### config.mk
export PLATFORM = asap7
export DESIGN_NAME = mux_scan_sequencer
export DESIGN_NICKNAME = d
export VERILOG_FILES = /design/src/rtl/mux_scan_sequencer_pkg.sv /design/src/rtl/mux_scan_sequencer_rate_divider.sv /design/src/rtl/mux_scan_sequencer.sv
export SDC_FILE = /design/constraint.sdc
export NUM_CORES = 1
export LEC_CHECK = 0
export ABC_AREA = 1
export BUFFER_PORTS_ARGS = -buffer_cell BUFx2_ASAP7_75t_R
export CORE_MARGIN = 1
export CORE_UTILIZATION = 37
export CORNER = TC
export CTS_CLUSTER_SIZE = 10
export DETAILED_ROUTE_END_ITERATION = 7
export REMOVE_ABC_BUFFERS = 1
export SETUP_SLACK_MARGIN = 30.0
export SLEW_MARGIN = 20
export SYNTH_ARGS = -nofsm -noshare
export SYNTH_HDL_FRONTEND = slang
export SYNTH_SLANG_ARGS = --single-unit
### constraint.sdc
# times in ps, capacitances in fF
create_clock -name clock -period 440 [get_ports clock]
set_clock_uncertainty 10 [all_clocks]
set_input_delay 22 -clock clock [delete_from_list [all_inputs] [get_ports clock]]
set_output_delay 22 -clock clock [all_outputs]
set_load 3 [all_outputs]
### src/rtl/mux_scan_sequencer_pkg.sv
// Shared definitions for the mux scan sequencer: channel count, select width
// and the controller state encoding.
package mux_scan_sequencer_pkg;

    localparam int NUM_CH = 7;
    localparam int SEL_W  = 3;

    // Highest legal channel select; the scan wraps or finishes after it
    localparam logic [SEL_W-1:0] LAST_CH = SEL_W'(NUM_CH - 1);

    typedef enum logic [1:0] {
        IDLE = 2'd0,
        SCAN = 2'd1,
        DONE = 2'd2
    } state_t;

    // Step to the following channel select
    function automatic logic [SEL_W-1:0] next_channel(input logic [SEL_W-1:0] ch);
        return ch + SEL_W'(1);
    endfunction

endpackage

### src/rtl/mux_scan_sequencer_rate_divider.sv
// Dwell-time down-counter: reloads to DIV-1 whenever a channel is entered and
// flags expiry once it has counted down to zero.
module rate_divider #(
    parameter int DIV = 4
) (
    input  logic clock,
    input  logic reset,
    input  logic reload,
    output logic expire
);

    localparam logic [15:0] RELOAD_VAL = 16'(DIV - 1);

    logic [15:0] count;

    // Reload on channel entry, otherwise count down and park at zero
    always_ff @(posedge clock) begin
        if (reset) begin
            count <= 16'd0;
        end else if (reload) begin
            count <= RELOAD_VAL;
        end else if (count != 16'd0) begin
            count <= count - 16'd1;
        end
    end

    assign expire = (count == 16'd0);

endmodule

### src/rtl/mux_scan_sequencer.sv
// Steps a downstream 7:1 mux through channels 0..6, holding each for DIV
// cycles, with an optional continuous-loop mode and a held pattern register.
module mux_scan_sequencer
    import mux_scan_sequencer_pkg::*;
#(
    parameter int DIV     = 4,
    parameter bit LOOP_EN = 1'b0
) (
    input  logic             clock,
    input  logic             reset,
    input  logic             load,
    input  logic [6:0]       pattern_in,
    input  logic             start,
    input  logic             loop,
    output logic [6:0]       pattern,
    output logic [SEL_W-1:0] func,
    output logic             chan_start,
    output logic             busy,
    output logic             done
);

    state_t           state;
    state_t           next_state;
    logic [SEL_W-1:0] next_func;
    logic [6:0]       next_pattern;
    logic             next_chan_start;
    logic             next_busy;
    logic             next_done;
    logic             reload;
    logic             expire;
    logic             restart_loop;

    rate_divider #(
        .DIV(DIV)
    ) u_rate_divider (
        .clock (clock),
        .reset (reset),
        .reload(reload),
        .expire(expire)
    );

    assign restart_loop = LOOP_EN && loop;

    // Next-state and next-output decode; outputs are registered below so
    // nothing combinational reaches the ports
    always_comb begin
        next_state      = state;
        next_func       = func;
        next_pattern    = pattern;
        next_chan_start = 1'b0;
        next_done       = 1'b0;
        reload          = 1'b0;

        if (load && (state != SCAN)) begin
            next_pattern = pattern_in;
        end

        case (state)
            IDLE: begin
                if (start) begin
                    next_state      = SCAN;
                    next_func       = '0;
                    next_chan_start = 1'b1;
                    reload          = 1'b1;
                end
            end
            SCAN: begin
                if (expire) begin
                    if (func != LAST_CH) begin
                        next_func       = next_channel(func);
                        next_chan_start = 1'b1;
                        reload          = 1'b1;
                    end else if (restart_loop) begin
                        next_func       = '0;
                        next_chan_start = 1'b1;
                        reload          = 1'b1;
                    end else begin
                        next_state = DONE;
                        next_done  = 1'b1;
                    end
                end
            end
            DONE: begin
                next_state = IDLE;
            end
            default: begin
                next_state = IDLE;
            end
        endcase

        next_busy = (next_state == SCAN);
    end

    // State and registered outputs; reset wins over load and start
    always_ff @(posedge clock) begin
        if (reset) begin
            state      <= IDLE;
            pattern    <= '0;
            func       <= '0;
            chan_start <= 1'b0;
            busy       <= 1'b0;
            done       <= 1'b0;
        end else begin
            state      <= next_state;
            pattern    <= next_pattern;
            func       <= next_func;
            chan_start <= next_chan_start;
            busy       <= next_busy;
            done       <= next_done;
        end
    end

endmodule

After elaboration in Yosys (flattened, before gate mapping)
Cells that the tools add are included.
- output and inout bits: 13
- flip-flop bits (word level): 31
- logic and storage cells: 43
- bits of input ports: 12
- reductions and logical operators: 9
- bitwise gates (word level): 2
- muxes and demuxes: 15
- add/sub/neg operators: 2
- eq/ne operators: 7
- operators with widths (operator ; number):
    zero test 16 bit ; 1
    nonzero test 16 bit ; 1
    subtractor 16 x 1 -> 16 bit, second input constant ; 1
    2-to-1 mux 2 bit ; 5
    2-to-1 mux 3 bit ; 3
    != test 2 bit, second input constant ; 3
    case mux 3 bit (2 select lines) ; 1
    equality test 2 x 1 -> 1 bit, second input constant ; 2
    2-to-1 mux 1 bit ; 4
    case mux 2 bit (2 select lines) ; 1
    AND reduction 4 bit ; 1
    nonzero test 2 bit ; 2
    adder 3 x 1 -> 3 bit, second input constant ; 1
    != test 3 bit, second input constant ; 1
    OR reduction 3 bit ; 1
    zero test 2 bit ; 1
    != test 2 x 1 -> 1 bit, second input constant ; 1
    NOT 1 bit ; 2
    case mux 1 bit (2 select lines) ; 1
    OR reduction 2 bit ; 1
    logical AND 1 bit ; 1

Logic depth before layout (Yosys ltp)
Gate-level depths: netlist of the first run.
- depth after elaboration: 5
- gate-level depth with buffers: 7
- gate-level depth less buffers: 7

Hierarchy
A second synthesis of the first run with hierarchy kept.
- cells, all modules: 186
- area total of the unflattened synthesis: 24.976 µm²
- by module, submodules not included (module ; seq. area each (µm²) ; instances ; area each (µm²) ; cells an instance):
    rate_divider ; 4.666 ; 1 ; 14.113 ; 108
    mux_scan_sequencer ; 4.082 ; 1 ; 10.862 ; 78

Least setup slack after synthesis of the first run
No wires, ideal clock.
- kind: register -> register
- start point: register u_rate_divider.count[0]
- end point: register u_rate_divider.count[3]
- buffers on the path: 0
- arrival time: 268.5 ps
- slack: 140.3 ps
- stages on the path, launching flop included: 8
- library setup time: 21.1 ps
- period minus slack after synthesis: 299.7 ps
- data required time: 408.9 ps
- cells stage by stage: DFFHQNx1 NAND2x2 NOR2x2 NAND2x2 OAI21x1 AOI21x1 INVx4 AOI21x1
- cells in the longest elaborated chain, start to end: 4
- elaborated cells on any way between the ends: 6
- classes of those cells: 1 x add/sub; 2 x mux; 3 x reduce/logical
- ends and longest elaborated chain (item ; line ; text):
    from (decl) ; mux_scan_sequencer_rate_divider.sv:14 ; logic [15:0] count;
    from (signal assigned) ; mux_scan_sequencer_rate_divider.sv:23 ; count <= count - 16'd1;
    parallel branches: the longest is 4 deep, another holds subtractor 16 x 1 -> 16 bit ; n/a ;
Parallel ways; which one is timed is not known.
A chain may end at the register's enable or synchronous reset.

Worst setup path in the final report of the first run
Ends and elaborated chain as after synthesis.

==> results of run 1 <==
-- power groups by stage --
| stage | clock (mW) | combinational [mW] | sequential (mW) |
|---|---|---|---|
| after floorplan | 0 | 0.277 | 0.155 |
| after global placement | 0 | 0.307 | 0.157 |
| after detailed placement | 0 | 0.307 | 0.157 |
| after CTS | 0.0566 | 0.310 | 0.153 |
| after global routing | 0.0596 | 0.325 | 0.155 |
| final | 0.0551 | 0.307 | 0.153 |
-- cell usage in the layout (no fill, tap or decap) --
cell and instances:
BUFx2 39, AND4x1 1, OAI21x1 6, AOI21x1 13, AND3x1 7, NOR3x1 4
NOR2x2 2, XOR2x2 2, INVx2 1, NOR2x1 24, OA211x2 7, AND2x2 8
NAND3x1 5, XNOR2x2 3, NAND2x2 2, OA21x2 2, BUFx4f 1, BUFx10 1
INVx1 24, INVx4 1, NAND2x1 23, DFFHQNx1 30, AO21x1 10
-- area by class of cell --
type | count | area (sq um) | area share (%)
Multi-Input combinational cell | 119 | 12.47 | 45.82
Timing Repair Buffer | 33 | 2.406 | 8.842
Inverter | 26 | 1.196 | 4.394
Sequential cell | 30 | 8.748 | 32.15
Tap cell | 56 | 1.633 | 6.002
Clock buffer | 8 | 0.7582 | 2.787
-- state kept, by name (all words and copies together), names as in the netlist --
name,count
pattern,7
func,3
u_rate_divider.count,16
chan_start,1
state,2
done,1
-- cells by family after synthesis --
kind of cell | share of synthesized area, %
buffers and inverters | 6.250
XOR/XNOR | 3.544
AO/OA/AOI/OAI | 18.17
flip-flops | 38.66
AND/OR/NAND/NOR | 33.38
-- critical path, stage by stage (launching register included) --
cell and delay [ps]:
DFFHQNx1 72, NAND2x2 28, NOR2x2 32, NAND2x2 33
OAI21x1 42, AOI21x1 49, INVx4 27, AOI21x1 17
-- synth_stat cells --
cell      instances  area [sq um]
OAI21x1           6        0.6998
AO21x1           10        0.8748
NOR3x1            4        0.6415
NAND3x1           5        0.8019
AND4x1            1        0.1021
INVx4             1       0.08748
DFFHQNx1         30         8.748
INVx1            24         1.050
AND3x1            7        0.6124
XNOR2x2           3        0.4811
NAND2x1          23         2.012
NOR2x2            2        0.2916
OA21x2            2        0.2041
NAND2x2           2        0.2916
AND2x2            8        0.6998
NOR2x1           24         2.100
OA211x2           7        0.8165
BUFx2             3        0.2187
XOR2x2            2        0.3208
AOI21x1          13         1.516
INVx2             1       0.05832
-- worst max-delay path by stage --
stage | startpoint | endpoint
after floorplan | u_rate_divider.count[0]$_SDFFE_PP0P_ | u_rate_divider.count[3]$_SDFFE_PP0P_
after global placement | u_rate_divider.count[0]$_SDFFE_PP0P_ | u_rate_divider.count[3]$_SDFFE_PP0P_
after detailed placement | u_rate_divider.count[0]$_SDFFE_PP0P_ | u_rate_divider.count[3]$_SDFFE_PP0P_
after CTS | u_rate_divider.count[0]$_SDFFE_PP0P_ | u_rate_divider.count[3]$_SDFFE_PP0P_
after global routing | u_rate_divider.count[0]$_SDFFE_PP0P_ | u_rate_divider.count[3]$_SDFFE_PP0P_
final | u_rate_divider.count[0]$_SDFFE_PP0P_ | u_rate_divider.count[3]$_SDFFE_PP0P_
-- metal layers --
layer	track usage (%)	vias to the layer above	share of wire (%)
M7	0	-	0
M6	0	0	0
M5	2.819	0	6.3
M4	1.789	28	4.3
M3	8.873	50	46
M2	11.25	770	43
M1	-	641	-
-- through the flow --
step	utilization, %	worst slack [ps]	instances	cell area [sq um]
4_1_cts	46.28	105.9	272	27.21
3_5_place_dp	43.75	108.0	254	25.72
5_1_grt	46.28	93.31	272	27.21
3_3_place_gp	43.75	110.3	254	25.72
2_1_floorplan	-	140.1	175	22.41
6_report	46.28	109.6	272	27.21
==> summary.txt, run 1 <==
Power and ir drop
  • Pint: 0.2672 mW
  • Net Sw Frac: 48.07%
  • Leakage: 21.42 nW
  • Seq pwr share: 29.7%
  • Comb pwr share: 59.6%
  • Clock power share: 10.7%
  • Power per cell area: 18,910 nW/um^2
  • Final Power: 0.5146 mW
  • Net Switching: 0.2473 mW
  • VDD IR max: 4.053 mV

Timing
  • Fin crit share: 75.09%
  • Final min period: 330.4 ps
  • Max Fclk: 3027 MHz
  • Final setup fails: 0
  • Least-Margin Pin Slew: 119.7 ps
  • TNS Setup: 0 ps
  • Slew margin rel.: 62.60%
  • Max-slew violation count: 0
  • Hold_ws: 6.292 ps
  • Final hold viol count: 0
  • Unrepaired setup endpoints after global routing: no

Route
  • WL M2: 150 um
  • Via/cell ratio: 5.474
  • Final WL: 350 um
  • DRT antenna net count: 0
  • Pre-Repair DR Iteration Count: 2
  • DRC errors left: 0
  • Vias: 1,489
  • WL M3: 162 um
  • M4 WL post-DR: 15 um
  • Routed len/inst: 1.287 um
  • Starting DRT DRC Count: 19

CTS
  • Worst-path clk slew: 30 ps
  • Worst-skew pair later-pin latency: 51 ps
  • Root Buffer: BUFx2
  • Htree depth: 2
  • Clk sink count: 30
  • Setup bufs post-CTS: 0
  • CTS tree: built
  • Cts repair resizes: 0
  • Clock Path Buffers: 2
  • Num CTS Buffers: 5
  • Hold Buf Count CTS: 10

Cells and area
  • Fin nets: 227
  • Area Overhead vs Synth: 20.23%
  • Ant. Diodes: 0
  • Fill cells: 318
  • Share of cells above drive strength 1: 31.94%

Floorplanning
  • Die X: 9.820 um
  • Chip Height: 9.820 um
  • Core area: 58.79 sq um
  • Full die area: 96.43 sq um
  • Initial Util: 38.49%
  • Number of I/O pins: 25
  • Row cnt: 28

GRT
  • First-pass GRT wire length: 627 um
  • Vias in the first global route: 1,534
  • Grt ovf: 0
  • Total GRT Usage: 5.015%
  • Largest net degree at the start of global routing: 15

Logic synthesis
  • Count of different cell masters after synthesis: 21
  • Sequential share of the synthesized area: 38.66%
  • Synthesized cell area: 22.63 sq um
  • Warnings, synthesis: 1
  • Mapped Cells: 178
  • Syn_area_per_cell: 0.1271 sq um
  • Yosys reg bits: 30

Placement
  • PortBufs: 23
  • DP HPWL: 259.5 um
  • Placer Congestion: 0.4915

Critical path
  • Element type at the critical path end: flop
  • Critical Path RT: 466 ps
  • CP startpoint kind: flop
  • Worst Path Arrival: 356 ps
  • RR Endpoint: u_rate_divider.count[3]$_SDFFE_PP0P_
  • Worst-path fanout max: 10
  • FF-to-FF setup slack: 110 ps
  • R2r startpoint: u_rate_divider.count[0]$_SDFFE_PP0P_
  • FF-to-FF path depth: 7
  • Kind of critical path: reg2reg

Min path
  • Hold Path Stages: 3
  • Min-delay src: pattern_in[4]
  • Hold endpoint: pattern[4]$_SDFFE_PP0P_
  • Hold WC Path Type: in2reg

Outcome
  • Status: finished clean

Flow run
  • Max Cap Viol: 0
No activity file was read; power rests on OpenSTA's default activity.
==> run 2: changes to the inputs <==
==> constraint.sdc (replaced) <==
# times in ps, capacitances in fF
create_clock -name clock -period 310 [get_ports clock]
set_clock_uncertainty 10 [all_clocks]
set_input_delay 15.5 -clock clock [delete_from_list [all_inputs] [get_ports clock]]
set_output_delay 15.5 -clock clock [all_outputs]
set_load 3 [all_outputs]
==> summary.txt, run 2 (synthesis results as in run 1) <==
GRT
  • Largest net degree at the start of global routing: 15 (unchanged)
  • M3 Use GR: 9.129% (+0.26 points)
  • GRT M2 Usage: 11.13% (-0.12 points)
  • Total GRT Usage: 5.063% (+0.047 points)
  • First-pass GRT wire length: 631 um (+0.64%)
  • Grt M4 use: 2.414% (+0.62 points)
  • GRT busiest layer: M2
  • Vias in the first global route: 1,513 (-1.4%)
  • Grt ovf: 0 (unchanged)

CTS
  • Clk sink count: 30 (unchanged)
  • Num CTS Buffers: 5 (unchanged)
  • Worst-path clk slew: 30 ps (about the same)
  • Root Buffer: BUFx2
  • Worst-skew pair later-pin latency: 52 ps (about the same)
  • Clock Path Buffers: 2 (unchanged)
  • CTS tree: built
  • Htree depth: 2 (unchanged)

Floorplanning
  • Core area: 58.79 sq um (unchanged)
  • Number of I/O pins: 25 (unchanged)
  • Row cnt: 28 (unchanged)
  • Initial Util: 38.49% (unchanged)
  • Full die area: 96.43 sq um (unchanged)
  • Die X: 9.820 um (unchanged)
  • Chip Height: 9.820 um (unchanged)

Timing
  • Final setup fails: 0 (unchanged)
  • TNS Setup: 0 ps (unchanged)
  • Max-slew violation count: 0 (unchanged)
  • Final WS setup: 40.31 ps (-69.28 ps)
  • Final hold viol count: 0 (unchanged)
  • Hold_ws: 8.931 ps (+2.639 ps)
  • Unrepaired setup endpoints after global routing: no
  • Least-Margin Pin Slew: 121.7 ps (+2.033 ps)
  • Fin crit share: 87.00% (+12 points)
  • Max Fclk: 3708 MHz (+23%)
  • Final min period: 269.7 ps (-60.72 ps)
  • Slew margin rel.: 61.97% (-0.64 points)

Placement
  • Placer Congestion: 0.4983 (+1.4%)
  • PortBufs: 23 (unchanged)
  • DP HPWL: 267.3 um (+3.0%)
  • Dpl ws: 14.08 ps (-93.94 ps)
  • Placed Area: 26.16 sq um (+1.7%)

Outcome
  • Status: finished clean

Min path
  • Hold Path Stages: 4 (+1)
  • Hold WC Path Type: in2reg

Route
  • DRC errors left: 0 (unchanged)
  • Pre-Repair DR Iteration Count: 2 (unchanged)
  • Via/cell ratio: 5.381 (-1.7%)
  • Final WL: 367 um (+4.9%)
  • Routed len/inst: 1.261 um (-2.0%)
  • DRT antenna net count: 0 (unchanged)
  • Vias: 1,566 (+5.2%)
  • Starting DRT DRC Count: 21 (+2)

Critical path
  • CP max-delay cell: DFFHQNx1
  • CP startpoint kind: flop
  • FF-to-FF path depth: 7 (unchanged)
  • Crit-path cells: NAND2x2 -> NOR2x2 -> NAND2x2 -> OAI21x1 -> AOI21x1 -> BUFx6f -> AND2x2
  • Element type at the critical path end: flop
  • Worst Path Arrival: 298 ps (-59 ps)
  • Worst-path fanout max: 7 (-3)
  • Most numerous cell on the critical path: NAND2x2
  • Critical Path RT: 338 ps (-128 ps)
  • Critical path's largest stage delay: 67 ps (-5 ps)
  • Kind of critical path: reg2reg

Power and ir drop
  • Power per cell area: 28,020 nW/um^2 (+48%)
  • Leakage: 24.54 nW (+15%)
  • VDD IR max: 5.417 mV (+34%)

Cells and area
  • Most common cell after layout, fill and taps aside: BUFx2
  • Share of cells above drive strength 1: 38.30% (+6.4 points)
  • Post-route cell area: 29.29 sq um (+7.7%)
  • Number of flip-flops in the largest register: 16 (unchanged)
  • Area Overhead vs Synth: 29.45%
  • Largest regs: u_rate_divider.count x16, pattern x7, func x3
  • Most frequent cells in the layout: BUFx2, DFFHQNx1, INVx1, NAND2x1, NOR2x1
  • Register Area: 8.763 sq um (+0.17%)
  • Fill cells: 355 (+12%)
  • Ant. Diodes: 0 (unchanged)
  • Area of the multi-input gates: 12.52 sq um (+0.47%)
  • Final core utilization: 49.83% (+3.5 points)
  • Top reg by flops: u_rate_divider.count
  • Fin nets: 246 (+8.4%)

Flow run
  • Max Cap Viol: 0 (unchanged)
==> run 2: cell count changes in the layout (fill, tap and decap cells not counted), sizes merged <==
cell  before  now
BUF       41   60
==> run 2: final cells by class <==
type	count	share of cell area, %
clock buffers	8	3.833
well taps	56	5.575
inverters	26	4.131
multi-input cells	119	42.76
flip-flops and latches	30	29.92
repair buffers	52	13.79
==> run 2: worst paths after layout <==
kind	slack (ps)	startpoint	to
setup / recovery	40	u_rate_divider.count[1]$_SDFFE_PP0P_	u_rate_divider.count[2]$_SDFFE_PP0P_
hold / removal	9	reset	func[1]$_SDFFE_PP0P_
hold reg to reg	57	u_rate_divider.count[3]$_SDFFE_PP0P_	u_rate_divider.count[3]$_SDFFE_PP0P_
setup reg to reg	40	u_rate_divider.count[1]$_SDFFE_PP0P_	u_rate_divider.count[2]$_SDFFE_PP0P_
==> run 2: repair_timing <==
action | in CTS | in global routing
setup endpoints to repair | 11 | 14
resized for setup | 1 | 2
pin swaps | 0 | 4
setup buffers | 1 | 7
hold buffers | 16 | 0
hold endpoints to repair | 12 | 0
==> run 2: power by group <==
part           total (mW)  switching (mW)  internal, mW
combinational       0.497           0.294         0.203
clock               0.110          0.0419        0.0676
sequential          0.214          0.0353         0.178
==> run 2: worst max-delay path: cells and delay by family (launching register included) <==
kind            cells  cell delay [ps]
simple gates        4               98
flops               1               67
compound gates      2               52
buf+inv             1               27
==> run 2: stage by stage <==
stage,instances,power (mW)
after CTS,284,0.7927
final,291,0.8206
after floorplan,175,0.6130
after global routing,291,0.8534
after global placement,259,0.6783
after detailed placement,259,0.6782
==> run 2: metal layers <==
layer	vias to the layer above	wire length, um
M6	0	0
M5	0	19
M3	42	174
M1	679	-
M7	-	0
M4	27	16
M2	818	156
==> run 3: changes to the inputs <==
--- a/config.mk
+++ b/config.mk
@@ -8,10 +8,11 @@
 export ABC_AREA = 1
 export BUFFER_PORTS_ARGS = -buffer_cell BUFx2_ASAP7_75t_R
 export CORE_MARGIN = 1
-export CORE_UTILIZATION = 37
+export CORE_UTILIZATION = 53
 export CORNER = TC
 export CTS_CLUSTER_SIZE = 10
 export DETAILED_ROUTE_END_ITERATION = 7
+export PLACE_DENSITY = 0.76
 export REMOVE_ABC_BUFFERS = 1
 export SETUP_SLACK_MARGIN = 30.0
 export SLEW_MARGIN = 20
==> summary.txt, run 3 (synthesis results as in run 1) <==
Cells and area
  • Post-route cell area: 28.17 sq um (-3.8%)
  • Number of flip-flops in the largest register: 16 (unchanged)
  • Top reg by flops: u_rate_divider.count
  • Register Area: 8.748 sq um (-0.17%)
  • Fill cells: 210 (-41%)
  • Share of cells above drive strength 1: 36.96% (-1.3 points)
  • Fin nets: 241 (-2.0%)
  • Post-route insts no fill: 276 (-5.2%)
  • Ant. Diodes: 0 (unchanged)
  • Most common cell after layout, fill and taps aside: BUFx2
  • Area of the multi-input gates: 12.58 sq um (+0.47%)
  • Largest regs: u_rate_divider.count x16, pattern x7, func x3
  • Most frequent cells in the layout: BUFx2, DFFHQNx1, INVx1, NOR2x1, NAND2x1
  • Area Overhead vs Synth: 24.49%

Floorplanning
  • Die X: 8.534 um (-13%)
  • Chip Height: 8.534 um (-13%)
  • Initial Util: 56.23% (+18 points)
  • Core area: 40.24 sq um (-32%)
  • Full die area: 72.83 sq um (-24%)
  • Row cnt: 23 (-18%)
  • Number of I/O pins: 25 (unchanged)

Route
  • Vias: 1,549 (-1.1%)
  • Routed len/inst: 1.351 um (+7.2%)
  • Via/cell ratio: 5.612 (+4.3%)
  • Starting DRT DRC Count: 10 (-52%)
  • WL M2: 127 um (-19%)
  • DRC errors left: 0 (unchanged)
  • Pre-Repair DR Iteration Count: 2 (unchanged)
  • Max Used Layer: M5
  • M4 WL post-DR: 24 um (+50%)
  • DRT antenna net count: 0 (unchanged)
  • Final WL: 373 um (+1.6%)
  • WL M3: 203 um (+17%)

Timing
  • Unrepaired setup endpoints after global routing: no
  • Fin crit share: 86.29% (-0.70 points)
  • Final hold viol count: 0 (unchanged)
  • Max Fclk: 3738 MHz (+0.82%)
  • Max-slew violation count: 0 (unchanged)
  • TNS Setup: 0 ps (unchanged)
  • Final setup fails: 0 (unchanged)
  • Least-Margin Pin Slew: 119.4 ps (-2.349 ps)
  • Hold_ws: 8.813 ps (-0.1174 ps)
  • Slew margin rel.: 62.70% (+0.73 points)
  • Final WS setup: 42.50 ps (+2.184 ps)
  • Final min period: 267.5 ps (-2.184 ps)

Min path
  • Hold Path Stages: 4 (unchanged)
  • Hold WC Path Type: in2reg

CTS
  • Htree depth: 2 (unchanged)
  • Worst-skew pair later-pin latency: 50 ps (-2 ps)
  • Clk sink count: 30 (unchanged)
  • Root Buffer: BUFx2
  • Worst-path clk slew: 29 ps (about the same)
  • CTS tree: built
  • Clock Path Buffers: 2 (unchanged)
  • Num CTS Buffers: 5 (unchanged)

GRT
  • Vias in the first global route: 1,606 (+6.1%)
  • Total GRT Usage: 7.210% (+2.1 points)
  • First-pass GRT wire length: 634 um (+0.48%)
  • Grt ovf: 0 (unchanged)
  • Largest net degree at the start of global routing: 15 (unchanged)

Placement
  • PortBufs: 23 (unchanged)
  • Placer Congestion: 0.5158 (+3.5%)
  • Placed Area: 25.78 sq um (-1.4%)
  • Placed Cells: 248 (-4.2%)
  • DP HPWL: 274.4 um (+2.7%)
  • Dpl ws: 30.35 ps (+16.27 ps)

Critical path
  • Element type at the critical path end: flop
  • Kind of critical path: reg2reg
  • FF-to-FF path depth: 7 (unchanged)
  • CP startpoint kind: flop
  • Critical Path RT: 339 ps (about the same)
  • Worst Path Arrival: 296 ps (about the same)
  • FF-to-FF setup slack: 42 ps (+2 ps)
  • Worst-path fanout max: 6 (-1)

Power and ir drop
  • VDD IR max: 11.34 mV (+110%)
  • Leakage: 23.09 nW (-5.9%)
  • Power per cell area: 27,210 nW/um^2 (-2.9%)

Outcome
  • Status: finished clean

Flow run
  • Max Cap Viol: 0 (unchanged)
-- run 3: cell count changes in the layout (fill, tap and decap cells not counted), sizes merged --
cell and change:
BUF -5
-- run 3: worst max-delay path: stages, from the launching register on --
cell and delay (ps):
DFFHQNx1 75, NAND2x1 27, NOR2x1 23, NAND2x1 23, OAI21x1 16, AOI21x1 33, BUFx3 28, OA21x2 21
-- run 3: through the flow --
step / util, % / total power, mW
2_1_floorplan: - / 0.6130
3_3_place_gp: 64.06 / 0.6681
3_5_place_dp: 64.06 / 0.6760
4_1_cts: 69.06 / 0.7572
5_1_grt: 70.00 / 0.7990
6_report: 70.00 / 0.7665
-- run 3: power breakdown --
part / total, mW / internal (mW) / switching (mW)
Clock: 0.0773 / 0.0388 / 0.0386
Combinational: 0.472 / 0.187 / 0.285
Sequential: 0.217 / 0.178 / 0.0388
Total: 0.766 / 0.404 / 0.362
-- run 3: layout make-up --
class	instances	share of cell area (%)
multi-input combinational	119	44.67
sequential	30	31.06
timing repair buffer	47	12.58
tap	46	4.762
inverter	26	4.244
clock buffer	8	2.692
-- run 3: layer usage --
metal  vias up  global-route usage, %
M1         669                      -
M2         798                  13.27
M3          57                  15.51
M4          25                  2.541
M5           0                  3.844
M6           0                      0
M7           -                      0
-- run 3: repair_timing --
item,CTS,global route
pin swaps,0,2
setup endpoints to repair,1,11
gates cloned,0,0
hold buffers,16,0
endpoints found under the hold margin,12,0
setup buffers,1,3
gates resized for setup,0,2
-- run 3: worst paths after layout --
check                                             from                                   end
setup / recovery  u_rate_divider.count[8]$_SDFFE_PP0P_  u_rate_divider.count[7]$_SDFFE_PP0P_
setup reg to reg  u_rate_divider.count[8]$_SDFFE_PP0P_  u_rate_divider.count[7]$_SDFFE_PP0P_
hold / removal                                   reset                  func[1]$_SDFFE_PP0P_
hold reg to reg   u_rate_divider.count[3]$_SDFFE_PP0P_  u_rate_divider.count[3]$_SDFFE_PP0P_
